**src/rtl/pipe_pkg.sv**
```systemverilog
// Shared definitions for the 4-stage pipeline sequencing controller:
// instruction field positions, opcodes, NOP encoding and FSM states.
package pipe_pkg;

  // Instruction field positions within the 8-bit instruction word
  localparam int OP_MSB = 7;
  localparam int OP_LSB = 6;
  localparam int RD_MSB = 5;
  localparam int RD_LSB = 3;
  localparam int RS_MSB = 2;
  localparam int RS_LSB = 0;

  // Opcodes
  localparam logic [1:0] OP_ALU  = 2'b00;
  localparam logic [1:0] OP_LOAD = 2'b01;
  localparam logic [1:0] OP_JUMP = 2'b10;
  localparam logic [1:0] OP_HALT = 2'b11;

  // All-zero word is a NOP: it reads nothing and never hazards
  localparam logic [7:0] NOP = 8'h00;

  // Controller states
  typedef enum logic [1:0] {
    RUN    = 2'd0,
    DRAIN  = 2'd1,
    HALTED = 2'd2
  } state_t;

endpackage

```
**src/rtl/load_scoreboard.sv**
```systemverilog
// Single-entry load scoreboard: remembers the destination of the most
// recent LOAD and how many more cycles that register stays busy.
module load_scoreboard #(
  parameter int LOAD_LAT = 1
) (
  input  logic       clk,
  input  logic       reset,
  input  logic       issue,
  input  logic [2:0] rd,
  input  logic [2:0] q_a,
  input  logic [2:0] q_b,
  output logic       a_busy,
  output logic       b_busy,
  output logic       cnt_zero
);

  logic [2:0] busy_rd;
  logic [1:0] busy_cnt;

  // Load a new entry on issue, otherwise count the busy window down to zero
  always_ff @(posedge clk or negedge reset) begin
    if (!reset) begin
      busy_rd  <= '0;
      busy_cnt <= '0;
    end else if (issue) begin
      busy_rd  <= rd;
      busy_cnt <= 2'(LOAD_LAT);
    end else if (busy_cnt != 2'd0) begin
      busy_cnt <= busy_cnt - 2'd1;
    end
  end

  assign cnt_zero = (busy_cnt == 2'd0);
  assign a_busy   = !cnt_zero && (q_a == busy_rd);
  assign b_busy   = !cnt_zero && (q_b == busy_rd);

endmodule

```
**src/rtl/pipeline_hazard_ctrl.sv**
```systemverilog
// Pipeline sequencing controller: load-use stalls, jump redirect/flush,
// HALT drain and resume, plus a saturating stall-cycle counter.
module pipeline_hazard_ctrl
  import pipe_pkg::*;
#(
  parameter int LOAD_LAT     = 1,
  parameter int DRAIN_CYCLES = 2
) (
  input  logic       clk,
  input  logic       reset,
  input  logic [7:0] instr_id,
  input  logic       resume,
  output logic       pc_write_en,
  output logic       pc_sel_jump,
  output logic [7:0] jump_target,
  output logic       ifid_write_en,
  output logic       ifid_flush,
  output logic       idex_bubble,
  output logic       halted,
  output logic [7:0] stall_count
);

  logic [1:0] op;
  logic [2:0] rd;
  logic [2:0] rs;
  logic       is_nop;

  assign op     = instr_id[OP_MSB:OP_LSB];
  assign rd     = instr_id[RD_MSB:RD_LSB];
  assign rs     = instr_id[RS_MSB:RS_LSB];
  assign is_nop = (instr_id == NOP);

  logic   rd_busy;
  logic   rs_busy;
  logic   cnt_zero;
  logic   hazard;
  logic   issue;
  logic   stall_inc;
  state_t state;
  state_t state_next;
  logic [7:0] drain_cnt;
  logic [7:0] drain_next;
  logic [7:0] stall_cnt;

  load_scoreboard #(
    .LOAD_LAT(LOAD_LAT)
  ) u_sb (
    .clk     (clk),
    .reset   (reset),
    .issue   (issue),
    .rd      (rd),
    .q_a     (rd),
    .q_b     (rs),
    .a_busy  (rd_busy),
    .b_busy  (rs_busy),
    .cnt_zero(cnt_zero)
  );

  // Hazard detect; a busy scoreboard blocks any new LOAD (single entry)
  always_comb begin
    hazard = 1'b0;
    if (state == RUN) begin
      case (op)
        OP_ALU:  hazard = !is_nop && (rd_busy || rs_busy);
        OP_LOAD: hazard = rd_busy || rs_busy || !cnt_zero;
        default: hazard = 1'b0;
      endcase
    end
  end

  // Next-state and control output decode
  always_comb begin
    state_next    = state;
    drain_next    = drain_cnt;
    pc_write_en   = 1'b0;
    pc_sel_jump   = 1'b0;
    ifid_write_en = 1'b0;
    ifid_flush    = 1'b0;
    idex_bubble   = 1'b0;
    halted        = 1'b0;
    issue         = 1'b0;
    stall_inc     = 1'b0;
    case (state)
      RUN: begin
        if (hazard) begin
          idex_bubble = 1'b1;
          stall_inc   = 1'b1;
        end else if (op == OP_JUMP) begin
          pc_write_en = 1'b1;
          pc_sel_jump = 1'b1;
          ifid_flush  = 1'b1;
          idex_bubble = 1'b1;
        end else if (op == OP_HALT) begin
          idex_bubble = 1'b1;
          drain_next  = 8'(DRAIN_CYCLES);
          state_next  = DRAIN;
        end else begin
          pc_write_en   = 1'b1;
          ifid_write_en = 1'b1;
          issue         = (op == OP_LOAD);
        end
      end
      DRAIN: begin
        idex_bubble = 1'b1;
        drain_next  = (drain_cnt != 8'd0) ? drain_cnt - 8'd1 : 8'd0;
        // Leave once this cycle's decrement reaches zero and no load is outstanding
        if (drain_cnt <= 8'd1 && cnt_zero) begin
          state_next = HALTED;
        end
      end
      HALTED: begin
        halted      = 1'b1;
        idex_bubble = 1'b1;
        if (resume) begin
          pc_write_en   = 1'b1;
          ifid_write_en = 1'b1;
          state_next    = RUN;
        end
      end
      default: begin
        idex_bubble = 1'b1;
        state_next  = RUN;
      end
    endcase
    // While reset is held the pipeline is frozen with a bubble into EX
    if (!reset) begin
      pc_write_en   = 1'b0;
      pc_sel_jump   = 1'b0;
      ifid_write_en = 1'b0;
      ifid_flush    = 1'b0;
      idex_bubble   = 1'b1;
      halted        = 1'b0;
      issue         = 1'b0;
      stall_inc     = 1'b0;
    end
  end

  // FSM state and drain counter registers
  always_ff @(posedge clk or negedge reset) begin
    if (!reset) begin
      state     <= RUN;
      drain_cnt <= '0;
    end else begin
      state     <= state_next;
      drain_cnt <= drain_next;
    end
  end

  // Saturating count of load-use stall cycles
  always_ff @(posedge clk or negedge reset) begin
    if (!reset) begin
      stall_cnt <= '0;
    end else if (stall_inc && stall_cnt != 8'hFF) begin
      stall_cnt <= stall_cnt + 8'd1;
    end
  end

  assign stall_count = stall_cnt;
  assign jump_target = {2'b00, instr_id[5:0]};

endmodule

```
**config.mk**
```make
export PLATFORM = ihp-sg13g2
export DESIGN_NAME = pipeline_hazard_ctrl
export DESIGN_NICKNAME = d
export VERILOG_FILES = /design/src/rtl/pipe_pkg.sv /design/src/rtl/load_scoreboard.sv /design/src/rtl/pipeline_hazard_ctrl.sv
export SDC_FILE = /design/constraint.sdc
export NUM_CORES = 1
export LEC_CHECK = 0
export CORE_MARGIN = 20
export CORE_UTILIZATION = 50
export CTS_BUF_LIST = sg13g2_buf_16
export DETAILED_ROUTE_END_ITERATION = 10
export DONT_BUFFER_PORTS = 1
export PLACE_DENSITY = 0.66
export SYNTH_ARGS = -nofsm -noshare
export SYNTH_HDL_FRONTEND = slang
export SYNTH_SLANG_ARGS = --single-unit
```
**constraint.sdc**
```tcl
create_clock -name clk -period 1.1 [get_ports clk]
set_clock_uncertainty 0.15 [all_clocks]
set_input_delay 0.22 -clock clk [delete_from_list [all_inputs] [get_ports clk]]
set_output_delay 0.22 -clock clk [all_outputs]
set_load 0.01 [all_outputs]
```
# --- Yosys cells after proc, flatten, opt, wreduce, memory -nomap -nowiden ---
# Index checks and enable logic that the tools add are counted.
# W data, S select, Z words.
totals:
  register_bits: 23
  latchBits: 0
  ram_bits: 0
  rom_bits: 0
  input_bits: 11
  output_inout_bits: 22
  word_cells: 85
  memories: 0
classes:
  add_sub_neg: 3
  multipliers: 0
  div: 0
  order_cmp: 1
  n_eq_ne: 13
  shifts: 0
  n_mux: 44
  n_bitwise: 0
  reduce_logical: 19
ops:
  columns: ["cell", "count"]
  rows:
  - ["$mux W8", 4]
  - ["$mux W1", 28]
  - ["$pmux W8 S2", 1]
  - ["$mux W2", 7]
  - ["$add A8 B1 Y8 const B", 1]
  - ["$le A8 B1 Y1 const B", 1]
  - ["$logic_not A8 Y1", 1]
  - ["$ne A2 B2 Y1 const B", 4]
  - ["$ne A8 B8 Y1 const B", 1]
  - ["$reduce_bool A8 Y1", 1]
  - ["$sub A8 B1 Y8 const B", 1]
  - ["$eq A2 B2 Y1 const B", 3]
  - ["$eq A3 B3 Y1", 2]
  - ["$logic_not A2 Y1", 3]
  - ["$pmux W1 S2", 3]
  - ["$pmux W2 S3", 1]
  - ["$reduce_bool A2 Y1", 3]
  - ["$logic_and A1 B1 Y1", 5]
  - ["$reduce_and A5 Y1", 1]
  - ["$eq A2 B1 Y1 const B", 2]
  - ["$reduce_and A4 Y1", 1]
  - ["$logic_not A1 Y1", 2]
  - ["$logic_or A1 B1 Y1", 2]
  - ["$ne A2 B1 Y1 const B", 1]
  - ["$sub A2 B1 Y2 const B", 1]

# --- Longest topological paths before layout ---
# Gate-level depths: netlist (run 1).
logic_depth:
  ltp_word: 11
  mapped_depth: 6
  mapped_depth_nobuf: 5

# --- By module ---
# A second synthesis (run 1) with hierarchy kept.
unflattened:
  hier_cells: 133
  hier_area_um2: 2264.3
modules_own_cells:
  columns: ["mod", "instances", "cells_per_inst", "area_per_inst_um2", "seq_area_each_um2"]
  rows:
  - ["pipeline_hazard_ctrl", 1, 112, 1792.5, 881.8]
  - ["load_scoreboard", 1, 21, 471.7, 244.9]

# --- Least setup slack after synthesis (run 1) ---
# OpenSTA, ideal clock, no wires.
synth_path:
  path_kind: "input -> output"
  from: "input instr_id[0]"
  to: "output idex_bubble"
  arrival_ns: 0.884
  required_ns: 0.730
  slack_ns: -0.154
  path_stages: 5
  path_buffers: 0
  path_cell_list: "or4_1 -> nor3_2 -> a21oi_1 -> o21ai_1 -> o21ai_1"
synth_via:
  elab_chain_len: 9
  word_cells_on_any_way: 12
  cone_classes: "eq/ne (1); mux (5); reduce/logical (6)"
synth_rtl:
  columns: ["element", "line_no", "text"]
  rows:
  - ["start, declared", "pipeline_hazard_ctrl.sv:11", "input logic [7:0] instr_id,"]
  - ["$eq A3 B3 Y1", "load_scoreboard.sv:35", "assign b_busy = !cnt_zero && (q_b == busy_rd);"]
  - ["$logic_and A1 B1 Y1", "load_scoreboard.sv:35", null]
  - ["$logic_or A1 B1 Y1", "pipeline_hazard_ctrl.sv:64, pipeline_hazard_ctrl.sv:65", null]
  - ["$logic_or A1 B1 Y1 / $logic_and A1 B1 Y1 (equally long branches)", "pipeline_hazard_ctrl.sv:65, pipeline_hazard_ctrl.sv:64", null]
  - ["$pmux W1 S2 (*)", "pipeline_hazard_ctrl.sv:63", "case (op)"]
  - ["$mux W1 (*)", "pipeline_hazard_ctrl.sv:62", "if (state == RUN) begin"]
  - ["$mux W1 (*)", "pipeline_hazard_ctrl.sv:85", "if (hazard) begin"]
  - ["$mux W1 (*)", "pipeline_hazard_ctrl.sv:83", "case (state)"]
  - ["$mux W1 (*)", "pipeline_hazard_ctrl.sv:126", "if (!reset) begin"]
  - ["end, declared", "pipeline_hazard_ctrl.sv:18", "output logic idex_bubble,"]
# Every way passes the cells marked *; elsewhere a longest branch is shown, timed or not.

# --- Final worst setup path (run 1) ---
layout_path:
  from: "register u_sb.busy_rd[0]"
  to: "output idex_bubble"
layout_via:
  elab_chain_len: 9
  word_cells_on_any_way: 12
  cone_classes: "eq/ne (2); mux (5); reduce/logical (5)"
layout_rtl:
  columns: ["element", "line_no", "text"]
  rows:
  - ["start, declared", "load_scoreboard.sv:17", "logic [2:0] busy_rd;"]
  - ["start signal, assigned", "load_scoreboard.sv:26", "busy_rd <= rd;"]
  - ["$eq A3 B3 Y1 (on tied branches)", "load_scoreboard.sv:34, load_scoreboard.sv:35", null]
  - ["$logic_and A1 B1 Y1 (on tied branches)", "load_scoreboard.sv:34, load_scoreboard.sv:35", null]
  - ["$logic_or A1 B1 Y1 (*)", "pipeline_hazard_ctrl.sv:64, pipeline_hazard_ctrl.sv:65", null]
  - ["$logic_or A1 B1 Y1 / $logic_and A1 B1 Y1 (equally long branches)", "pipeline_hazard_ctrl.sv:65, pipeline_hazard_ctrl.sv:64", null]
  - ["$pmux W1 S2 (*)", "pipeline_hazard_ctrl.sv:63", null]
  - ["$mux W1 (*)", "pipeline_hazard_ctrl.sv:62", null]
  - ["$mux W1 (*)", "pipeline_hazard_ctrl.sv:85", null]
  - ["$mux W1 (*)", "pipeline_hazard_ctrl.sv:83", null]
  - ["$mux W1 (*)", "pipeline_hazard_ctrl.sv:126", null]
# Marks and branches as above.

==> run_results.csv, run 1 <==
group,metric,value,unit
power,share_clk_of_total_power,0.264,
synth,synth_top_area_share,0.4295,
placement,placement.setup.worst_slack,-157.9,ps
clocking,hold_fix_buffers_cts,0,
synth,netlist_area,2624,um^2
floorplanning,boundaryPins,33,
clocking,clock_sinks,23,
critical_path,timing.critical_path.fanout_max,3,
floorplanning,chipWidth,112.4,um
run_status,outcome,"complete, but fails checks",
critical_path,max_stage_delay,190,ps
critical_path,timing.critical_path.slowest_stage_cell,"sg13g2_dfrbpq_2",
sta,final.setup.tns,-1438,ps
global_route,via_count_of_the_first_global_routing_pass,1361,
critical_path,critical_path.startpoint_type,"flop",
hold_path,min_path_type,"in -> async",
routing,num_vias,1368,
sta,setup_repair_after_global_routing_missed_its_margin,"true",
finish,final_nets,234,
run_status,failed_checks,"setup timing",
floorplanning,std_cell_rows,18,
placement,detailedPlacementHpwl,3849,um
floorplanning,floorplan.initialDensity,0.5356,
power,vdd_drop_max,8.912,mV
sta,final_min_period_over_clock_period,1.214,
routing,first_iter_violations,73,
synth,ys.warnings.count,1,
sta,min_period,1336,ps
floorplanning,tapCellCount,0,
critical_path,critical_path.most_common_cell,"sg13g2_o21ai_1",
sta,fanout_violations,0,
power,design_internal_power,0.002634,W
power,total_power,0.003513,W
critical_path,worst-r2r-setup-slack,-80,ps
clocking,cts_tree,"done",
clocking,tritoncts_buffers,5,
global_route,grt_first_pass_wirelength,8035,um
sta,post-route-worst-setup-slack,-235.5,ps
power,power.leakage,121.3,nW
global_route,grt_use_total,0.05808,
sta,number_of_failing_setup_endpoints_in_the_final_timing_report,20,
critical_path,critical_path_required,730,ps
finish,multi_input_comb_area,1375,um^2
sta,hold_ws,34.11,ps
sta,slew_headroom,0.8962,
finish,post_route_cells_drive_above_1_share,0.1875,
clocking,clock_tree.htree_level_count,2,
routing,firstDrtPassIters,4,
synth,synthMostInstantiatedCell,"sg13g2_dfrbpq_1",
placement,place.gp.congestion,0.5298,
global_route,grt_max_degree,26,
sta,worstMarginPinSlew,260.3,ps
critical_path,timing.reg2reg.worst_path_depth,5,
synth,synth_top_cells_by_area,"sg13g2_dfrbpq_1 43%, sg13g2_xnor2_1 6.6%, sg13g2_o21ai_1 4.5%",
synth,synth.largest_area_cell,"sg13g2_dfrbpq_1",
critical_path,r2r_end,"stall_count[1]",
synth,syn-instance-count,167,
power,switching_power,0.0008787,W
power,share_comb_of_total_power,0.297,
clocking,cts.clk_slew.worst_paths,20,ps
finish,number_of_filler_cells_placed_in_the_layout,234,
placement,quantity_of_i_o_buffers_inserted_on_ports,0,
critical_path,series_of_cell_instances_along_the_critical_path,"xnor2_1 > nand3_1 > a21oi_2 > o21ai_1 > o21ai_1",
finish,seqCellArea,1143,um^2
clocking,clkLatencyLatePin,130,ps
power,power.share.switching,0.2501,
critical_path,setup.worst_path.end_class,"output port",
run,max-cap-violations,0,
clocking,ctsLongestPathBuffers,2,
synth,syn_avg_cell_area,15.71,um^2
synth,synth_cell_types,35,
finish,num_antenna_cells,0,
finish,finalCoreUtilization,0.6756,
global_route,gr-total-overflow,0,
routing,drt-vias-per-instance,6.107,
global_route,grt_antenna_before_repair,0,
critical_path,worstReg2RegStart,"stall_count[3]",
sta,timing_max_transition_violations_final,0,
routing,totalWireLength,5086,um
routing,postRouteAntennaNets,0,
synth,yosysSeqAreaShare,0.4295,
synth,synth-seq-cells,23,
critical_path,path_class,"reg -> out",
sta,hold_viol,0,
routing,post-route-drc-count,0,
power,seqPwrFrac,0.439,
floorplanning,chipHeight,112.4,um
power,power_per_cell_area,1061,nW/um^2
critical_path,critical_path_arrival,970,ps
floorplanning,design.core.area,4899,um^2
finish,area_growth,26.14,%
synth,postSynth.topFlopCell,"sg13g2_dfrbpq_1",
routing,routedWlPerCell,22.71,um
synth,ys_top_cells_by_count,"23 x sg13g2_dfrbpq_1, 13 x sg13g2_o21ai_1, 12 x sg13g2_xnor2_1",
floorplanning,fp.dieArea,12640,um^2
sta,max_freq,0.7488,GHz
clocking,cts.root.buffer_cell,"sg13g2_buf_16",
==> sequential cells by signal, summed over array words and instances, names as in the netlist <==
| signal | cells |
|---|---|
| u_sb.busy_cnt | 2 |
| stall_count | 8 |
| u_sb.busy_rd | 3 |
| state | 2 |
| drain_cnt | 8 |
==> logic make-up after synthesis <==
logic type,count (synthesis),synth area share
XOR/XNOR,13,0.07193
AO/OA/AOI/OAI,27,0.09678
other,1,0.002766
multiplexers,6,0.04150
buffers and inverters,20,0.06639
AND/OR/NAND/NOR,77,0.2912
flip-flops,23,0.4295
==> routing by layer <==
metal	GRT usage	vias to the layer above	wire length, um
Metal5	0	-	2
Metal4	0.0007737	2	154
Metal3	0.09954	41	2542
Metal2	0.1366	613	2386
Metal1	-	712	-
==> worst max path at each step <==
stage | from | to | slack, ps | depth (start not counted)
global placement | instr_id[0] | idex_bubble | -140 | 5
global route | u_sb.busy_rd[1] | idex_bubble | -310 | 5
detailed placement | instr_id[0] | stall_count[6] | -160 | 6
finish | u_sb.busy_rd[0] | idex_bubble | -240 | 5
floorplan | instr_id[0] | idex_bubble | -130 | 5
CTS | u_sb.busy_rd[1] | idex_bubble | -280 | 5
==> what timing repair did <==
action / 4_1_cts / 5_1_grt
endpoints found under the setup margin: 22 / 27
gates resized for setup: 8 / 7
setup buffers: 13 / 6
pin swaps: 24 / 14
==> power groups by stage <==
stage	sequential (W)	combinational, W	clock, W
after floorplan	0.00155	0.000649	0
after global placement	0.00153	0.000926	0
after detailed placement	0.00153	0.000955	0
after CTS	0.00154	0.00101	0.000939
after global routing	0.00157	0.00115	0.000965
final	0.00154	0.00104	0.000926
==> metrics by stage <==
stage               area [um^2]  std cells
floorplan                  2684        168
global placement           2930        204
detailed placement         2930        204
CTS                        3279        223
global route               3309        224
finish                     3309        224
==> cell type report <==
class,count,share of cell area
clock buffer,5,0.06853
multi-input combinational,123,0.4156
sequential,23,0.3454
tie,2,0.004386
timing repair buffer,61,0.1491
clock inverter,3,0.004934
inverter,7,0.01206
==> critical path, delay by kind of cell (launching register included) <==
kind	cells	cell delay [ps]
compound gates	3	370
flops	1	190
simple gates	1	170
xor+xnor	1	90
==> placed cells by master, fill, tap and decap left out, types with 6 or more instances in the layout <==
master | netlist | routed
sg13g2_inv_1 | 6 | 9
sg13g2_nand3_1 | 10 | 10
sg13g2_dfrbpq_2 | 0 | 9
sg13g2_mux2_1 | 6 | 6
sg13g2_nand4_1 | 7 | 7
sg13g2_xnor2_1 | 12 | 12
sg13g2_nand2_1 | 9 | 9
sg13g2_dfrbpq_1 | 23 | 14
sg13g2_buf_1 | 10 | 50
sg13g2_buf_2 | 0 | 7
sg13g2_nor2_1 | 11 | 10
sg13g2_o21ai_1 | 13 | 13
sg13g2_nor3_1 | 7 | 6
(Power assumes the default switching activity.)
==> run 2, diff against run 1 <==
--- a/config.mk
+++ b/config.mk
@@ -10,7 +10,7 @@
 export CTS_BUF_LIST = sg13g2_buf_16
 export DETAILED_ROUTE_END_ITERATION = 10
 export DONT_BUFFER_PORTS = 1
-export PLACE_DENSITY = 0.66
+export PLACE_DENSITY_LB_ADDON = 0.2
 export SYNTH_ARGS = -nofsm -noshare
 export SYNTH_HDL_FRONTEND = slang
 export SYNTH_SLANG_ARGS = --single-unit
==> run_results.csv, run 2 (synthesis results as in run 1) <==
group,metric,value,unit
run_status,outcome,"complete, but fails checks",
run_status,failed_checks,"setup timing",
sta,post-route-worst-setup-slack,-236.6,ps
power,total_power,0.003568,W
global_route,grt_use_total,0.06082,
routing,totalWireLength,5525,um
finish,finalCoreUtilization,0.6874,
floorplanning,fp.dieArea,12640,um^2
critical_path,critical_path.startpoint_type,"flop",
sta,hold_viol,0,
sta,max_freq,0.7482,GHz
finish,number_of_filler_cells_placed_in_the_layout,211,
critical_path,worst-r2r-setup-slack,-140,ps
sta,fanout_violations,0,
floorplanning,floorplan.initialDensity,0.5356,
routing,firstDrtPassIters,4,
placement,placement.setup.worst_slack,-169.3,ps
sta,worstMarginPinSlew,251.3,ps
clocking,hold_fix_buffers_cts,0,
routing,num_vias,1414,
clocking,clock_tree.htree_level_count,2,
finish,mostFrequentLayoutCell,"sg13g2_buf_1",
placement,quantity_of_i_o_buffers_inserted_on_ports,0,
finish,finish.cell_count_without_fillers,224,
clocking,clock_sinks,23,
finish,layout_common_cells,"48 x sg13g2_buf_1, 13 x sg13g2_o21ai_1, 13 x sg13g2_dfrbpq_1",
routing,postRouteAntennaNets,0,
placement,place_inst,206,
floorplanning,tapCellCount,0,
clocking,cts.root.buffer_cell,"sg13g2_buf_16",
placement,place.gp.congestion,0.5389,
hold_path,min_path_type,"in -> async",
sta,final_min_period_over_clock_period,1.215,
global_route,grt_first_pass_wirelength,8568,um
critical_path,timing.critical_path.fanout_max,3,
sta,number_of_failing_setup_endpoints_in_the_final_timing_report,20,
clocking,cts_tree,"done",
critical_path,path_class,"reg -> out",
routing,post-route-drc-count,0,
sta,setup_repair_after_global_routing_missed_its_margin,"true",
global_route,grt_antenna_before_repair,0,
critical_path,setup.worst_path.end_class,"output port",
finish,num_antenna_cells,0,
floorplanning,design.core.area,4899,um^2
critical_path,timing.reg2reg.worst_path_depth,7,
clocking,tritoncts_buffers,5,
sta,min_period,1337,ps
floorplanning,chipHeight,112.4,um
global_route,grt_max_degree,26,
routing,routedWlPerCell,24.67,um
power,power_per_cell_area,1060,nW/um^2
sta,timing_max_transition_violations_final,0,
global_route,gr-total-overflow,0,
critical_path,worstReg2RegStart,"u_sb.busy_rd[2]",
clocking,clkLatencyLatePin,130,ps
clocking,cts.clk_slew.worst_paths,20,ps
finish,area_growth,28.35,%
critical_path,critical_path_arrival,970,ps
floorplanning,std_cell_rows,18,
routing,first_iter_violations,97,
global_route,via_count_of_the_first_global_routing_pass,1402,
finish,post_route_cells_drive_above_1_share,0.2232,
run,max-cap-violations,0,
power,power.leakage,124.2,nW
critical_path,r2r_end,"stall_count[0]",
finish,final_nets,234,
floorplanning,boundaryPins,33,
floorplanning,chipWidth,112.4,um
critical_path,critical_path_required,730,ps
power,vdd_drop_max,8.009,mV
placement,detailedPlacementHpwl,3914,um
routing,drt-vias-per-instance,6.313,
clocking,ctsLongestPathBuffers,2,
sta,slew_headroom,0.8998,
run 2: cell count changes in the layout (fill, tap and decap cells not counted), moves of 2 or more:
cell	previous run	this run
sg13g2_nor4_1	2	0
sg13g2_nor2_2	2	5
sg13g2_nor4_2	3	5
sg13g2_buf_1	50	48
sg13g2_nor2_1	10	7
run 2: layout make-up:
cell class              count  area [um^2]  share of cell area
multi-input cells         123         1408              0.4181
flip-flops and latches     23         1145              0.3400
repair buffers             61        517.1              0.1536
clock buffers               5        226.8             0.06735
inverters                   7        39.92             0.01185
clock inverters             3        16.33            0.004849
tie cells                   2        14.52            0.004310
run 2: stage by stage:
stage | hold WS [ps] | area [um^2] | setup TNS, ps
6_report | 36.23 | 3368 | -1615
5_1_grt | 35.15 | 3368 | -3099
4_1_cts | 39.12 | 3286 | -1665
3_5_place_dp | 150.8 | 2941 | -1711
3_3_place_gp | 144.6 | 2941 | -1340
2_1_floorplan | 102.6 | 2684 | -949.9
run 2: repair_timing:
item                                    CTS  global route
gates cloned                              0             0
gates resized for setup                  11            10
pin swaps                                25            26
setup buffers                             6             8
endpoints found under the setup margin   22            27
run 2: worst max-delay path: stages, from the launching register on:
cell and delay, ps:
sg13g2_dfrbpq_2 190, sg13g2_xnor2_1 90, sg13g2_nand3_1 180, sg13g2_a21o_1 160, sg13g2_a21oi_2 100, sg13g2_a21oi_2 100
run 2: power by group:
group          switching, W  internal, W
registers         0.0000969      0.00145
logic              0.000554     0.000532
clock network      0.000266     0.000670
total              0.000918      0.00265
run 2: how the worst max path moves through the flow:
stage	start	to	slack [ps]
finish	u_sb.busy_rd[2]	ifid_write_en	-240
global route	u_sb.busy_rd[0]	pc_write_en	-320
CTS	u_sb.busy_rd[0]	idex_bubble	-260
detailed placement	instr_id[0]	idex_bubble	-170
global placement	reset	stall_count[2]	-140
floorplan	instr_id[0]	idex_bubble	-130
run 2: routing by layer:
metal | share of wire | routed length (um) | global-route usage
Metal5 | 0 | 0 | 0
Metal4 | 0.024 | 131 | 0.0003868
Metal3 | 0.46 | 2522 | 0.09925
Metal2 | 0.52 | 2871 | 0.1501
==> run 3, diff against run 2 <==
==> constraint.sdc (replaced) <==
create_clock -name clk -period 1.2 [get_ports clk]
set_clock_uncertainty 0.15 [all_clocks]
set_input_delay 0.24 -clock clk [delete_from_list [all_inputs] [get_ports clk]]
set_output_delay 0.24 -clock clk [all_outputs]
set_load 0.01 [all_outputs]
==> run_results.csv, run 3 (synthesis results as in run 1) <==
group,metric,value,unit
sta,min_period,1382,ps
critical_path,worstReg2RegStart,"stall_count[3]",
critical_path,critical_path_arrival,990,ps
routing,firstDrtPassIters,4,
run,max-cap-violations,0,
floorplanning,floorplan.initialDensity,0.5356,
floorplanning,tapCellCount,0,
global_route,grt_max_degree,26,
floorplanning,std_cell_rows,18,
power,power.share.switching,0.2578,
routing,totalWireLength,5573,um
clocking,ctsLongestPathBuffers,2,
placement,dpl-instance-area,2812,um^2
floorplanning,design.core.area,4899,um^2
clocking,clock_sinks,23,
placement,detailedPlacementHpwl,4038,um
finish,final_nets,219,
floorplanning,chipHeight,112.4,um
clocking,clock_tree.htree_level_count,2,
sta,max_freq,0.7236,GHz
finish,num_antenna_cells,0,
critical_path,worst-r2r-setup-slack,-40,ps
sta,number_of_failing_setup_endpoints_in_the_final_timing_report,10,
clocking,cts_tree,"done",
floorplanning,boundaryPins,33,
power,power.leakage,126.4,nW
global_route,grt_first_pass_wirelength,8740,um
critical_path,setup.worst_path.end_class,"output port",
power,share_clk_of_total_power,0.272,
sta,timing_max_transition_violations_final,0,
routing,routedWlPerCell,26.67,um
global_route,via_count_of_the_first_global_routing_pass,1355,
finish,mostFrequentLayoutCell,"sg13g2_buf_1",
sta,post-route-worst-setup-slack,-182.0,ps
sta,final_min_period_over_clock_period,1.152,
power,design_internal_power,0.002343,W
floorplanning,fp.dieArea,12640,um^2
finish,layout_common_cells,"37 x sg13g2_buf_1, 17 x sg13g2_dfrbpq_1, 13 x sg13g2_o21ai_1",
routing,first_iter_violations,68,
routing,postRouteAntennaNets,0,
run_status,outcome,"complete, but fails checks",
clocking,tritoncts_buffers,5,
finish,layout.cell_area.non_filler,3159,um^2
routing,post-route-drc-count,0,
sta,hold_ws,54.15,ps
sta,setup_repair_after_global_routing_missed_its_margin,"true",
routing,drt-vias-per-instance,6.713,
run_status,failed_checks,"setup timing",
power,vdd_drop_max,5.611,mV
routing,num_vias,1403,
placement,quantity_of_i_o_buffers_inserted_on_ports,0,
global_route,grt_antenna_before_repair,0,
power,seqPwrFrac,0.449,
critical_path,r2r_end,"stall_count[3]",
floorplanning,chipWidth,112.4,um
sta,slew_headroom,0.9254,
critical_path,critical_path.startpoint_type,"flop",
critical_path,timing.reg2reg.worst_path_depth,6,
sta,fanout_violations,0,
clocking,cts.root.buffer_cell,"sg13g2_buf_16",
global_route,grt_use_total,0.06306,
critical_path,timing.critical_path.fanout_max,3,
clocking,cts.clk_slew.worst_paths,20,ps
sta,hold_viol,0,
critical_path,critical_path_required,810,ps
critical_path,path_class,"reg -> out",
sta,worstMarginPinSlew,186.9,ps
finish,post_route_cells_drive_above_1_share,0.1770,
global_route,gr-total-overflow,0,
clocking,clkLatencyLatePin,130,ps
power,power_per_cell_area,999.2,nW/um^2
finish,area_growth,20.40,%
hold_path,min_path_type,"in -> async",
power,switching_power,0.0008136,W
power,share_comb_of_total_power,0.279,
placement,place.gp.congestion,0.5176,
-- run 3: changes by cell type in the layout (fill, tap and decap cells not counted), moves of 3 or more --
| cell | before | now |
|---|---|---|
| sg13g2_buf_1 | 48 | 37 |
| sg13g2_dfrbpq_1 | 13 | 17 |
| sg13g2_dfrbpq_2 | 10 | 6 |
| sg13g2_nor4_1 | 0 | 4 |
| sg13g2_nor4_2 | 5 | 1 |
| sg13g2_nor2_1 | 7 | 10 |
| sg13g2_nor2_2 | 5 | 2 |
-- run 3: area by class of cell --
cell class              instances  area [um^2]
tie cells                       2        14.52
flip-flops and latches         23         1138
multi-input cells             123         1363
clock buffers                   5        226.8
inverters                       7        39.92
fillers                       254         1740
clock inverters                 3        16.33
repair buffers                 46        361.1
-- run 3: routing by layer --
layer | global-route usage | wire [um]
Metal2 | 0.1799 | 3192
Metal4 | 0.002321 | 278
Metal5 | 0 | 0
Metal3 | 0.08338 | 2103
-- run 3: power by group through the flow --
stage / registers, W / logic (W) / clock network (W)
floorplan: 0.00141 / 0.000584 / 0
global placement: 0.00141 / 0.000778 / 0
detailed placement: 0.00141 / 0.000818 / 0
CTS: 0.00142 / 0.000898 / 0.000867
global route: 0.00144 / 0.000999 / 0.000898
finish: 0.00142 / 0.000881 / 0.000858
-- run 3: repair_timing --
item,4_1_cts,5_1_grt
setup buffers,13,8
pin swaps,10,12
hold buffers,0,0
endpoints found under the setup margin,12,22
gates resized for setup,9,4
-- run 3: how the worst max path moves through the flow --
stage / depth (start not counted) / startpoint / endpoint / slack, ps
2_1_floorplan: 5 / instr_id[0] / idex_bubble / -70
3_3_place_gp: 5 / instr_id[0] / idex_bubble / -80
3_5_place_dp: 5 / instr_id[0] / idex_bubble / -110
4_1_cts: 5 / u_sb.busy_rd[0] / idex_bubble / -170
5_1_grt: 5 / u_sb.busy_rd[0] / idex_bubble / -240
6_report: 5 / u_sb.busy_rd[0] / idex_bubble / -180
-- run 3: critical path, cell delays in order, from the launching register on --
cell	delay, ps
sg13g2_dfrbpq_2	200
sg13g2_xnor2_1	100
sg13g2_nand3_1	160
sg13g2_a21oi_2	110
sg13g2_o21ai_1	110
sg13g2_o21ai_1	180
-- run 3: per-stage QoR --
| stage | std cells | setup TNS, ps | setup WS (ps) | util | total power, W |
|---|---|---|---|---|---|
| floorplan | 168 | -184.0 | -69.83 | - | 0.001996 |
| global placement | 193 | -457.6 | -76.34 | 0.5741 | 0.002184 |
| detailed placement | 193 | -736.0 | -106.0 | 0.5741 | 0.002231 |
| CTS | 213 | -1110 | -170.4 | 0.6463 | 0.003182 |
| global route | 209 | -1581 | -236.2 | 0.6448 | 0.003334 |
| finish | 209 | -597.8 | -182.0 | 0.6448 | 0.003156 |
